### src/rtl/oscillator_types_pkg.sv
// Shared types for the oscillator core and its downstream stages.
package oscillator_types_pkg;

  // Envelope generator phase, also exported on the env_state port.
  typedef enum logic [2:0] {
    ENV_IDLE_E    = 3'd0,
    ENV_ATTACK_E  = 3'd1,
    ENV_DECAY_E   = 3'd2,
    ENV_SUSTAIN_E = 3'd3,
    ENV_RELEASE_E = 3'd4
  } osc_env_state_t;

  localparam int OSC_WAVE_WIDTH_C = 24;
  localparam int OSC_ENV_WIDTH_C  = 16;

  // True while the envelope is producing a non-idle contour.
  function automatic logic env_state_active(input osc_env_state_t s);
    return (s != ENV_IDLE_E);
  endfunction

endpackage

### src/rtl/osc_adsr.sv
// ADSR envelope generator: gate edge detection, phase FSM and level register.
// The level only moves on sample strobes, except in SUSTAIN where it follows
// the live sustain register every clock.
module osc_adsr
  import oscillator_types_pkg::*;
#(
  parameter int ENV_WIDTH_P = 16
) (
  input  logic                   clk,
  input  logic                   rst_n,
  input  logic                   gate,
  input  logic                   strobe,
  input  logic [ENV_WIDTH_P-1:0] cr_attack_step,
  input  logic [ENV_WIDTH_P-1:0] cr_decay_step,
  input  logic [ENV_WIDTH_P-1:0] cr_sustain_level,
  input  logic [ENV_WIDTH_P-1:0] cr_release_step,
  output logic [ENV_WIDTH_P-1:0] env_level,
  output osc_env_state_t         env_state
);

  // Full-scale level, zero-extended by one bit so carry/borrow stays visible.
  localparam logic [ENV_WIDTH_P:0] MAX_EXT_C = {1'b0, {ENV_WIDTH_P{1'b1}}};
  localparam logic [ENV_WIDTH_P-1:0] MAX_C   = {ENV_WIDTH_P{1'b1}};

  logic                   gate_q;
  logic                   gate_d;
  osc_env_state_t         state_q;
  osc_env_state_t         state_d;
  logic [ENV_WIDTH_P-1:0] level_q;
  logic [ENV_WIDTH_P-1:0] level_d;

  logic                   gate_rise;
  logic                   gate_fall;
  logic [ENV_WIDTH_P:0]   attack_sum;
  logic [ENV_WIDTH_P:0]   decay_diff;

  // Next phase and level; a gate edge always takes priority over level motion.
  always_comb begin
    gate_d     = gate;
    state_d    = state_q;
    level_d    = level_q;
    gate_rise  = gate & ~gate_q;
    gate_fall  = ~gate & gate_q;
    attack_sum = {1'b0, level_q} + {1'b0, cr_attack_step};
    decay_diff = {1'b0, level_q} - {1'b0, cr_decay_step};

    if (gate_rise) begin
      // Legato retrigger: restart the attack from wherever the level is.
      state_d = ENV_ATTACK_E;
    end else if (gate_fall) begin
      if (state_q == ENV_ATTACK_E || state_q == ENV_DECAY_E ||
          state_q == ENV_SUSTAIN_E) begin
        state_d = ENV_RELEASE_E;
      end
    end else begin
      case (state_q)
        ENV_IDLE_E: begin
          level_d = '0;
        end
        ENV_ATTACK_E: begin
          if (strobe) begin
            if (cr_attack_step == '0 || attack_sum >= MAX_EXT_C) begin
              level_d = MAX_C;
              state_d = ENV_DECAY_E;
            end else begin
              level_d = attack_sum[ENV_WIDTH_P-1:0];
            end
          end
        end
        ENV_DECAY_E: begin
          if (strobe) begin
            // A borrow means the step overshot below zero, hence below sustain.
            if (cr_decay_step == '0 || decay_diff[ENV_WIDTH_P] ||
                decay_diff[ENV_WIDTH_P-1:0] <= cr_sustain_level) begin
              level_d = cr_sustain_level;
              state_d = ENV_SUSTAIN_E;
            end else begin
              level_d = decay_diff[ENV_WIDTH_P-1:0];
            end
          end
        end
        ENV_SUSTAIN_E: begin
          level_d = cr_sustain_level;
        end
        ENV_RELEASE_E: begin
          if (strobe) begin
            if (cr_release_step == '0 || cr_release_step >= level_q) begin
              level_d = '0;
              state_d = ENV_IDLE_E;
            end else begin
              level_d = level_q - cr_release_step;
            end
          end
        end
        default: begin
          level_d = '0;
          state_d = ENV_IDLE_E;
        end
      endcase
    end
  end

  // Envelope state registers; reset drops any note in progress immediately.
  always_ff @(posedge clk or negedge rst_n) begin
    if (!rst_n) begin
      gate_q  <= 1'b0;
      state_q <= ENV_IDLE_E;
      level_q <= '0;
    end else begin
      gate_q  <= gate_d;
      state_q <= state_d;
      level_q <= level_d;
    end
  end

  assign env_level = level_q;
  assign env_state = state_q;

endmodule

### src/rtl/osc_envelope_vca.sv
// Enveloped amplifier: ADSR generator plus a two-stage signed multiply (VCA).
// Each sample is scaled by the envelope level held before that strobe's update.
module osc_envelope_vca
  import oscillator_types_pkg::*;
#(
  parameter int WAVE_WIDTH_P = 24,
  parameter int ENV_WIDTH_P  = 16
) (
  input  logic                    clk,
  input  logic                    rst_n,
  input  logic [WAVE_WIDTH_P-1:0] waveform_in,
  input  logic                    waveform_valid,
  input  logic                    gate,
  input  logic [ENV_WIDTH_P-1:0]  cr_attack_step,
  input  logic [ENV_WIDTH_P-1:0]  cr_decay_step,
  input  logic [ENV_WIDTH_P-1:0]  cr_sustain_level,
  input  logic [ENV_WIDTH_P-1:0]  cr_release_step,
  output logic [WAVE_WIDTH_P-1:0] waveform_out,
  output logic                    waveform_out_valid,
  output logic [ENV_WIDTH_P-1:0]  env_level,
  output logic [2:0]              env_state,
  output logic                    env_busy
);

  localparam int PROD_WIDTH_C = WAVE_WIDTH_P + ENV_WIDTH_P + 1;

  osc_env_state_t                  adsr_state;
  logic [ENV_WIDTH_P-1:0]          adsr_level;

  logic signed [PROD_WIDTH_C-1:0]  product_q;
  logic signed [PROD_WIDTH_C-1:0]  product_d;
  logic                            valid1_q;
  logic                            valid1_d;
  logic [WAVE_WIDTH_P-1:0]         wave_out_q;
  logic [WAVE_WIDTH_P-1:0]         wave_out_d;
  logic                            valid2_q;
  logic                            valid2_d;
  logic                            prod_unused;

  osc_adsr #(
    .ENV_WIDTH_P (ENV_WIDTH_P)
  ) u_adsr (
    .clk              (clk),
    .rst_n            (rst_n),
    .gate             (gate),
    .strobe           (waveform_valid),
    .cr_attack_step   (cr_attack_step),
    .cr_decay_step    (cr_decay_step),
    .cr_sustain_level (cr_sustain_level),
    .cr_release_step  (cr_release_step),
    .env_level        (adsr_level),
    .env_state        (adsr_state)
  );

  // Stage inputs: capture the product on a strobe, rescale it one clock later.
  always_comb begin
    valid1_d   = waveform_valid;
    product_d  = product_q;
    valid2_d   = valid1_q;
    wave_out_d = wave_out_q;
    if (waveform_valid) begin
      // Level is zero-extended so it multiplies as a positive gain.
      product_d = $signed(waveform_in) * $signed({1'b0, adsr_level});
    end
    if (valid1_q) begin
      // Slicing above the fraction bits equals an arithmetic shift (floor).
      wave_out_d = product_q[ENV_WIDTH_P +: WAVE_WIDTH_P];
    end
  end

  // Fraction bits and the spare sign bit are discarded by the rescale.
  assign prod_unused = ^{product_q[ENV_WIDTH_P-1:0], product_q[PROD_WIDTH_C-1]};

  // VCA pipeline registers; reset flushes any sample still in flight.
  always_ff @(posedge clk or negedge rst_n) begin
    if (!rst_n) begin
      product_q  <= '0;
      valid1_q   <= 1'b0;
      wave_out_q <= '0;
      valid2_q   <= 1'b0;
    end else begin
      product_q  <= product_d;
      valid1_q   <= valid1_d;
      wave_out_q <= wave_out_d;
      valid2_q   <= valid2_d;
    end
  end

  assign waveform_out       = wave_out_q;
  assign waveform_out_valid = valid2_q;
  assign env_level          = adsr_level;
  assign env_state          = adsr_state;
  assign env_busy           = env_state_active(adsr_state);

endmodule

### config.mk
export PLATFORM = asap7
export DESIGN_NAME = osc_envelope_vca
export DESIGN_NICKNAME = d
export VERILOG_FILES = /design/src/rtl/oscillator_types_pkg.sv /design/src/rtl/osc_adsr.sv /design/src/rtl/osc_envelope_vca.sv
export SDC_FILE = /design/constraint.sdc
export NUM_CORES = 1
export LEC_CHECK = 0
export CAP_MARGIN = 40
export CORE_MARGIN = 1
export CORE_UTILIZATION = 49
export CORNER = WC
export CTS_CLUSTER_SIZE = 8
export DETAILED_ROUTE_END_ITERATION = 16
export DONT_BUFFER_PORTS = 1
export HOLD_SLACK_MARGIN = 8.0
export PLACE_DENSITY_LB_ADDON = 0.2
export SETUP_SLACK_MARGIN = 40.0
export SYNTH_ARGS = -nofsm -noshare
export SYNTH_HDL_FRONTEND = slang
export SYNTH_HIERARCHICAL = 1
export SYNTH_MINIMUM_KEEP_SIZE = 0
export SYNTH_SLANG_ARGS = --single-unit
export TNS_END_PERCENT = 5
### constraint.sdc
# times in ps, capacitances in fF
create_clock -name clk -period 3580 [get_ports clk]
set_clock_uncertainty 5 [all_clocks]
set_input_delay 537 -clock clk [delete_from_list [all_inputs] [get_ports clk]]
set_output_delay 537 -clock clk [all_outputs]
set_load 1 [all_outputs]
==> impl_metrics.yaml, run 1 <==
finish:
  final_cell_mix: "718 x INVx1, 416 x AND2x2, 355 x FAx1"
  diodes: 0
  drive_above_1_share_pct: 35.9
  postLayoutCellArea_sq_um: 329
  area_growth_pct: 0.763
  stdcell_count: 3149
  layout_commonest_cell: "INVx1"
  nets: 3353
timing:
  drv_slew: 0
  timing.slew.headroom_pct: 17.4
  setup_viol: 0
  rsz0062_at_grt: "no"
  worstMarginPinSlew_ps: 264
  finalCritPeriodShare_pct: 46.3
  max_freq_mhz: 603
  setup-tns-final_ps: 0
  hold_viol_final: 0
  post-route-min-period_ps: 1658
cts:
  cts_resized: 0
  clk-insertion-delay-late_ps: 85
  cts_buffer_depth: 2
  clock-sinks: 70
  clk_pin_slew_ps: 25
  cts_buffers: 9
  cts_tree: "done"
  postCtsSetupBuffers: 0
  postCtsHoldBufs: 0
  h-tree-depth: 3
  clockRootBuffer: "BUFx8"
yosys:
  yosys.area_share.xor_xnor_pct: 11.8
  synthFlopType: "DFFASRHQNx1"
  yosys_register_bits: 70
  synthAdderAreaFrac_pct: 25.7
  synth_cells: 2955
  syn-cell-area_sq_um: 327
  ys.warnings.count: 33
  synth_comb_area_leader: "simple AND/OR/NAND/NOR gates"
  ys_top_cells_by_area: "FAx1 22%, AND2x2 11%, INVx1 9.7%"
  syn_area_per_cell_sq_um: 0.111
  synth_top_cell_by_area: "FAx1"
  async_flop_share_pct: 100
  synth_top_area_share_pct: 22.2
  synthDistinctLibCells: 53
  yosysSeqAreaShare_pct: 8.12
  yosys.area_share.simple_pct: 25.7
  synth_compound_area_share_pct: 15.0
critical_path:
  r2r-end: "product_q[39]"
  cp_num_buf_inv: 4
  slowest_delay_ps: 176
  critPathKind: "in -> reg"
  cpMaxStageDelayCell: "FAx1"
  path_delay_family: "adder cells"
  r2r_setup_slack_ps: 1967
  reg2reg_from: "u_adsr/env_level[12]"
  start_kind: "input pin"
  cp.required_ps: 3627
  critical_path.cell_chain: "AND2x2 > OA21x2 > AO21x1 > NAND2x1 > INVx1 > FAx1 > INVx1 > FAx1 > INVx1 > FAx1 > INVx1 > FAx1 > XOR2x2 > NAND2x1 > OR5x1 > OR2x2 > NOR2x1 > OA21x2 > OA31x2 > OA31x2"
  rr_worst_depth: 20
  cp-end-kind: "register"
  worstPathMaxFanout: 22
  arrival_ps: 1705
die:
  start_util_pct: 49.5
  die_w_um: 27.8
  die_area_sq_um: 775
  fp.coreArea_sq_um: 661
  std_cell_rows: 95
  io_pins: 137
  chipHeight_um: 27.8
placement:
  dp_hpwl_um: 6200
  gp_congestion: 0.594
  portBuffers: 0
  placedCellCount: 3133
  dpl_cell_area_sq_um: 327
status:
  status: "finished, final reports clean"
global_route:
  grt_use_total_pct: 11.9
  grt_pass1_vias: 22000
  grt_pass1_wl_um: 11800
  grt_overflow: 0
  grt_max_degree: 71
detailed_routing:
  wirelength_um: 7450
  vias_per_cell: 7.37
  ant_nets: 0
  num_vias: 23200
  wl_per_cell_um: 2.36
  dr.first_iter.drc_count: 565
  drt_first_pass_iters: 4
  remaining_drc_errors: 0
hold_path:
  hold_start: "product_q[33]"
  min_to: "product_q[33]"
  min_path_type: "reg -> reg"
  hold_depth: 1
run:
  cap_violations: 0
[Yosys cell counts, types with 63 or more instances]
cell type      n
AND2x2       416
AND3x1        70
MAJx2         88
AO21x1        65
XOR2x2       101
NAND2x1      193
BUFx2        134
OA21x2        99
INVx1        728
OR2x2         63
DFFASRHQNx1   70
FAx1         355
XNOR2x2      132
[per-stage QoR]
stage	hold slack (ps)	util [%]	setup slack (ps)
finish	93.9	49.9	1922
floorplan	87.2	-	1760
global placement	91.9	49.4	1841
CTS	94.3	49.9	1930
detailed placement	94.5	49.4	1835
global route	96.7	49.9	1867
[layer usage]
metal  track usage (%)  vias to the layer above  wire length, um  share of wire, %
M4                4.00                      137              879                12
M1                   -                     8118                -                 -
M2                27.9                    13500             2700                36
M7                   0                        -                0                 0
M5                1.65                        2              154               2.1
M3                24.5                     1451             3710                50
M6                   0                        0                0                 0
[cell families after synthesis]
family | after synthesis
other cells | 2
buf+inv | 889
simple gates | 930
compound gates | 381
xor+xnor | 240
flops | 70
fa+ha+maj | 443
[sequential cells by signal, summed over array words and instances (netlist names)]
name,count
product_q,24
u_adsr/env_level,16
u_adsr/env_state,3
u_adsr/gate_q,1
valid1_q,1
waveform_out,24
waveform_out_valid,1
[how the worst max path moves through the flow]
stage,depth (start not counted),slack [ps],end,start
floorplan,18,1760,product_q[39],waveform_in[23]
global placement,18,1841,product_q[39],waveform_in[23]
detailed placement,20,1835,product_q[39],waveform_in[23]
CTS,20,1930,product_q[39],waveform_in[23]
global route,20,1867,product_q[39],waveform_in[23]
finish,20,1922,product_q[39],waveform_in[23]
[layout make-up]
| class | count | area [sq um] |
|---|---|---|
| tie cells | 70 | 3.06 |
| multi-input cells | 1994 | 256 |
| fillers | 3634 | 331 |
| inverters | 733 | 32.4 |
| flip-flops and latches | 70 | 26.5 |
| well taps | 238 | 6.94 |
| clock buffers | 9 | 1.57 |
| repair buffers | 28 | 2.04 |
| clock inverters | 7 | 1.20 |
Power of run 1 is not shown: default switching activity piles up to over one toggle a cycle in this logic, so the estimate is an artifact.
==> inputs of run 2 (changes only) <==
- clock period: 3580 -> 1580 ps (I/O delays scaled with it)
==> impl_metrics.yaml, run 2 (synthesized netlist as in run 1, its figures left out) <==
die:
  io_pins: 137
  std_cell_rows: 95
  die_w_um: 27.8
  die_area_sq_um: 775
  fp.coreArea_sq_um: 661
  chipHeight_um: 27.8
  start_util_pct: 49.5
critical_path:
  cp-end-kind: "register"
  critical_path.cell_chain: "INVx2 > MAJx2 > AND2x2 > FAx1 > INVx1 > FAx1 > INVx1 > FAx1 > INVx1 > FAx1 > XOR2x2 > AND2x2 > NAND2x1 > OR5x1 > OR2x2 > NOR2x1 > OA21x2 > OA31x2 > OA31x2"
  cp.required_ps: 1637
  rr_worst_depth: 19
  critPathKind: "reg -> reg"
  arrival_ps: 1524
  cp.depth: 19
  crit_end: "product_q[39]"
  cpMostUsedCell: "FAx1"
  slowest_delay_ps: 166
  cpMaxStageDelayCell: "INVx1"
  cp_num_buf_inv: 4
  r2r-end: "product_q[39]"
  reg2reg_from: "u_adsr/env_level[4]"
  crit_start: "u_adsr/env_level[4]"
  worstPathMaxFanout: 22
  path_delay_family: "adder cells"
  r2r_setup_slack_ps: 113
  start_kind: "register"
timing:
  setup_viol: 0
  setup-tns-final_ps: 0
  worstMarginPinSlew_ps: 257
  hold_viol_final: 0
  finalCritPeriodShare_pct: 92.8
  rsz0062_at_grt: "no"
  timing.slew.headroom_pct: 19.7
  max_freq_mhz: 682
  post-route-min-period_ps: 1467
  drv_slew: 0
  setup_ws_ps: 113
placement:
  gp_congestion: 0.609
  post-place-ws_ps: 78.7
  dpl_cell_area_sq_um: 328
  dp_hpwl_um: 6330
  portBuffers: 0
hold_path:
  min_path_type: "reg -> reg"
finish:
  postLayoutCellArea_sq_um: 331
  diodes: 0
  layout_commonest_cell: "INVx1"
  nets: 3369
  area_growth_pct: 1.25
  drive_above_1_share_pct: 36.2
  final_cell_mix: "718 x INVx1, 416 x AND2x2, 355 x FAx1"
detailed_routing:
  vias_per_cell: 7.35
  wl_per_cell_um: 2.42
  num_vias: 23300
  dr.first_iter.drc_count: 559
  wl_m3_um: 3750
  wl_m4_um: 943
  remaining_drc_errors: 0
  wirelength_um: 7650
  wl_m2_um: 2760
  drt_first_pass_iters: 4
  ant_nets: 0
global_route:
  grt_use_total_pct: 12.1
  grt_max_degree: 71
  grt_pass1_wl_um: 12000
  grt_overflow: 0
  grt_pass1_vias: 22100
cts:
  h-tree-depth: 3
  clk_pin_slew_ps: 32
  cts_buffer_depth: 2
  clk-insertion-delay-late_ps: 87
  cts_tree: "done"
  clock-sinks: 70
  postCtsSetupBuffers: 0
  postCtsHoldBufs: 0
  cts_resized: 0
  cts_buffers: 9
  clockRootBuffer: "BUFx8"
status:
  status: "finished, final reports clean"
run:
  cap_violations: 0
run 2: cell types whose count changed in the layout (fill, tap and decap cells not counted), sizes merged:
cell | previous run | this run
CKINVDC | 2 | 3
BUF | 37 | 53
INV | 738 | 737
run 2: how the worst min path moves through the flow:
stage | slack [ps] | from | endpoint | depth (start not counted)
5_1_grt | 98 | product_q[32] | product_q[32] | 1
3_3_place_gp | 93 | product_q[27] | product_q[27] | 1
6_report | 94 | product_q[37] | product_q[37] | 1
3_5_place_dp | 93 | product_q[37] | product_q[37] | 1
2_1_floorplan | 87 | product_q[33] | product_q[33] | 1
4_1_cts | 95 | product_q[33] | product_q[33] | 1
run 2: layer usage:
metal / vias up / track usage, % / part of all wire, %
M7: - / 0 / 0
M6: 0 / 0 / 0
M5: 0 / 1.98 / 2.5
M4: 148 / 4.35 / 12
M3: 1510 / 24.6 / 49
M2: 13500 / 28.3 / 36
M1: 8131 / - / -
run 2: through the flow:
step | utilization (%) | cells | hold WS (ps)
2_1_floorplan | - | 3023 | 87.2
3_3_place_gp | 49.6 | 3148 | 92.8
3_5_place_dp | 49.6 | 3148 | 93.3
4_1_cts | 50.1 | 3164 | 94.6
5_1_grt | 50.1 | 3165 | 97.6
6_report | 50.1 | 3165 | 93.7
run 2: cell type report:
| type | instances | area (sq um) |
|---|---|---|
| clock buffers | 9 | 1.57 |
| clock inverters | 7 | 1.39 |
| fillers | 3624 | 330 |
| inverters | 733 | 32.4 |
| multi-input cells | 1994 | 256 |
| flip-flops and latches | 70 | 26.5 |
| well taps | 238 | 6.94 |
| tie cells | 70 | 3.06 |
| repair buffers | 44 | 3.46 |
run 2: worst reg2reg max path: stages (launching register included):
cell and delay [ps]:
DFFASRHQNx1 104, INVx2 82, MAJx2 77, AND2x2 34, FAx1 144, INVx1 166
FAx1 116, INVx1 33, FAx1 60, INVx1 30, FAx1 147, XOR2x2 93
AND2x2 43, NAND2x1 18, OR5x1 93, OR2x2 53, NOR2x1 27, OA21x2 38
OA31x2 41, OA31x2 37
Power of run 2 is left out for the same reason.
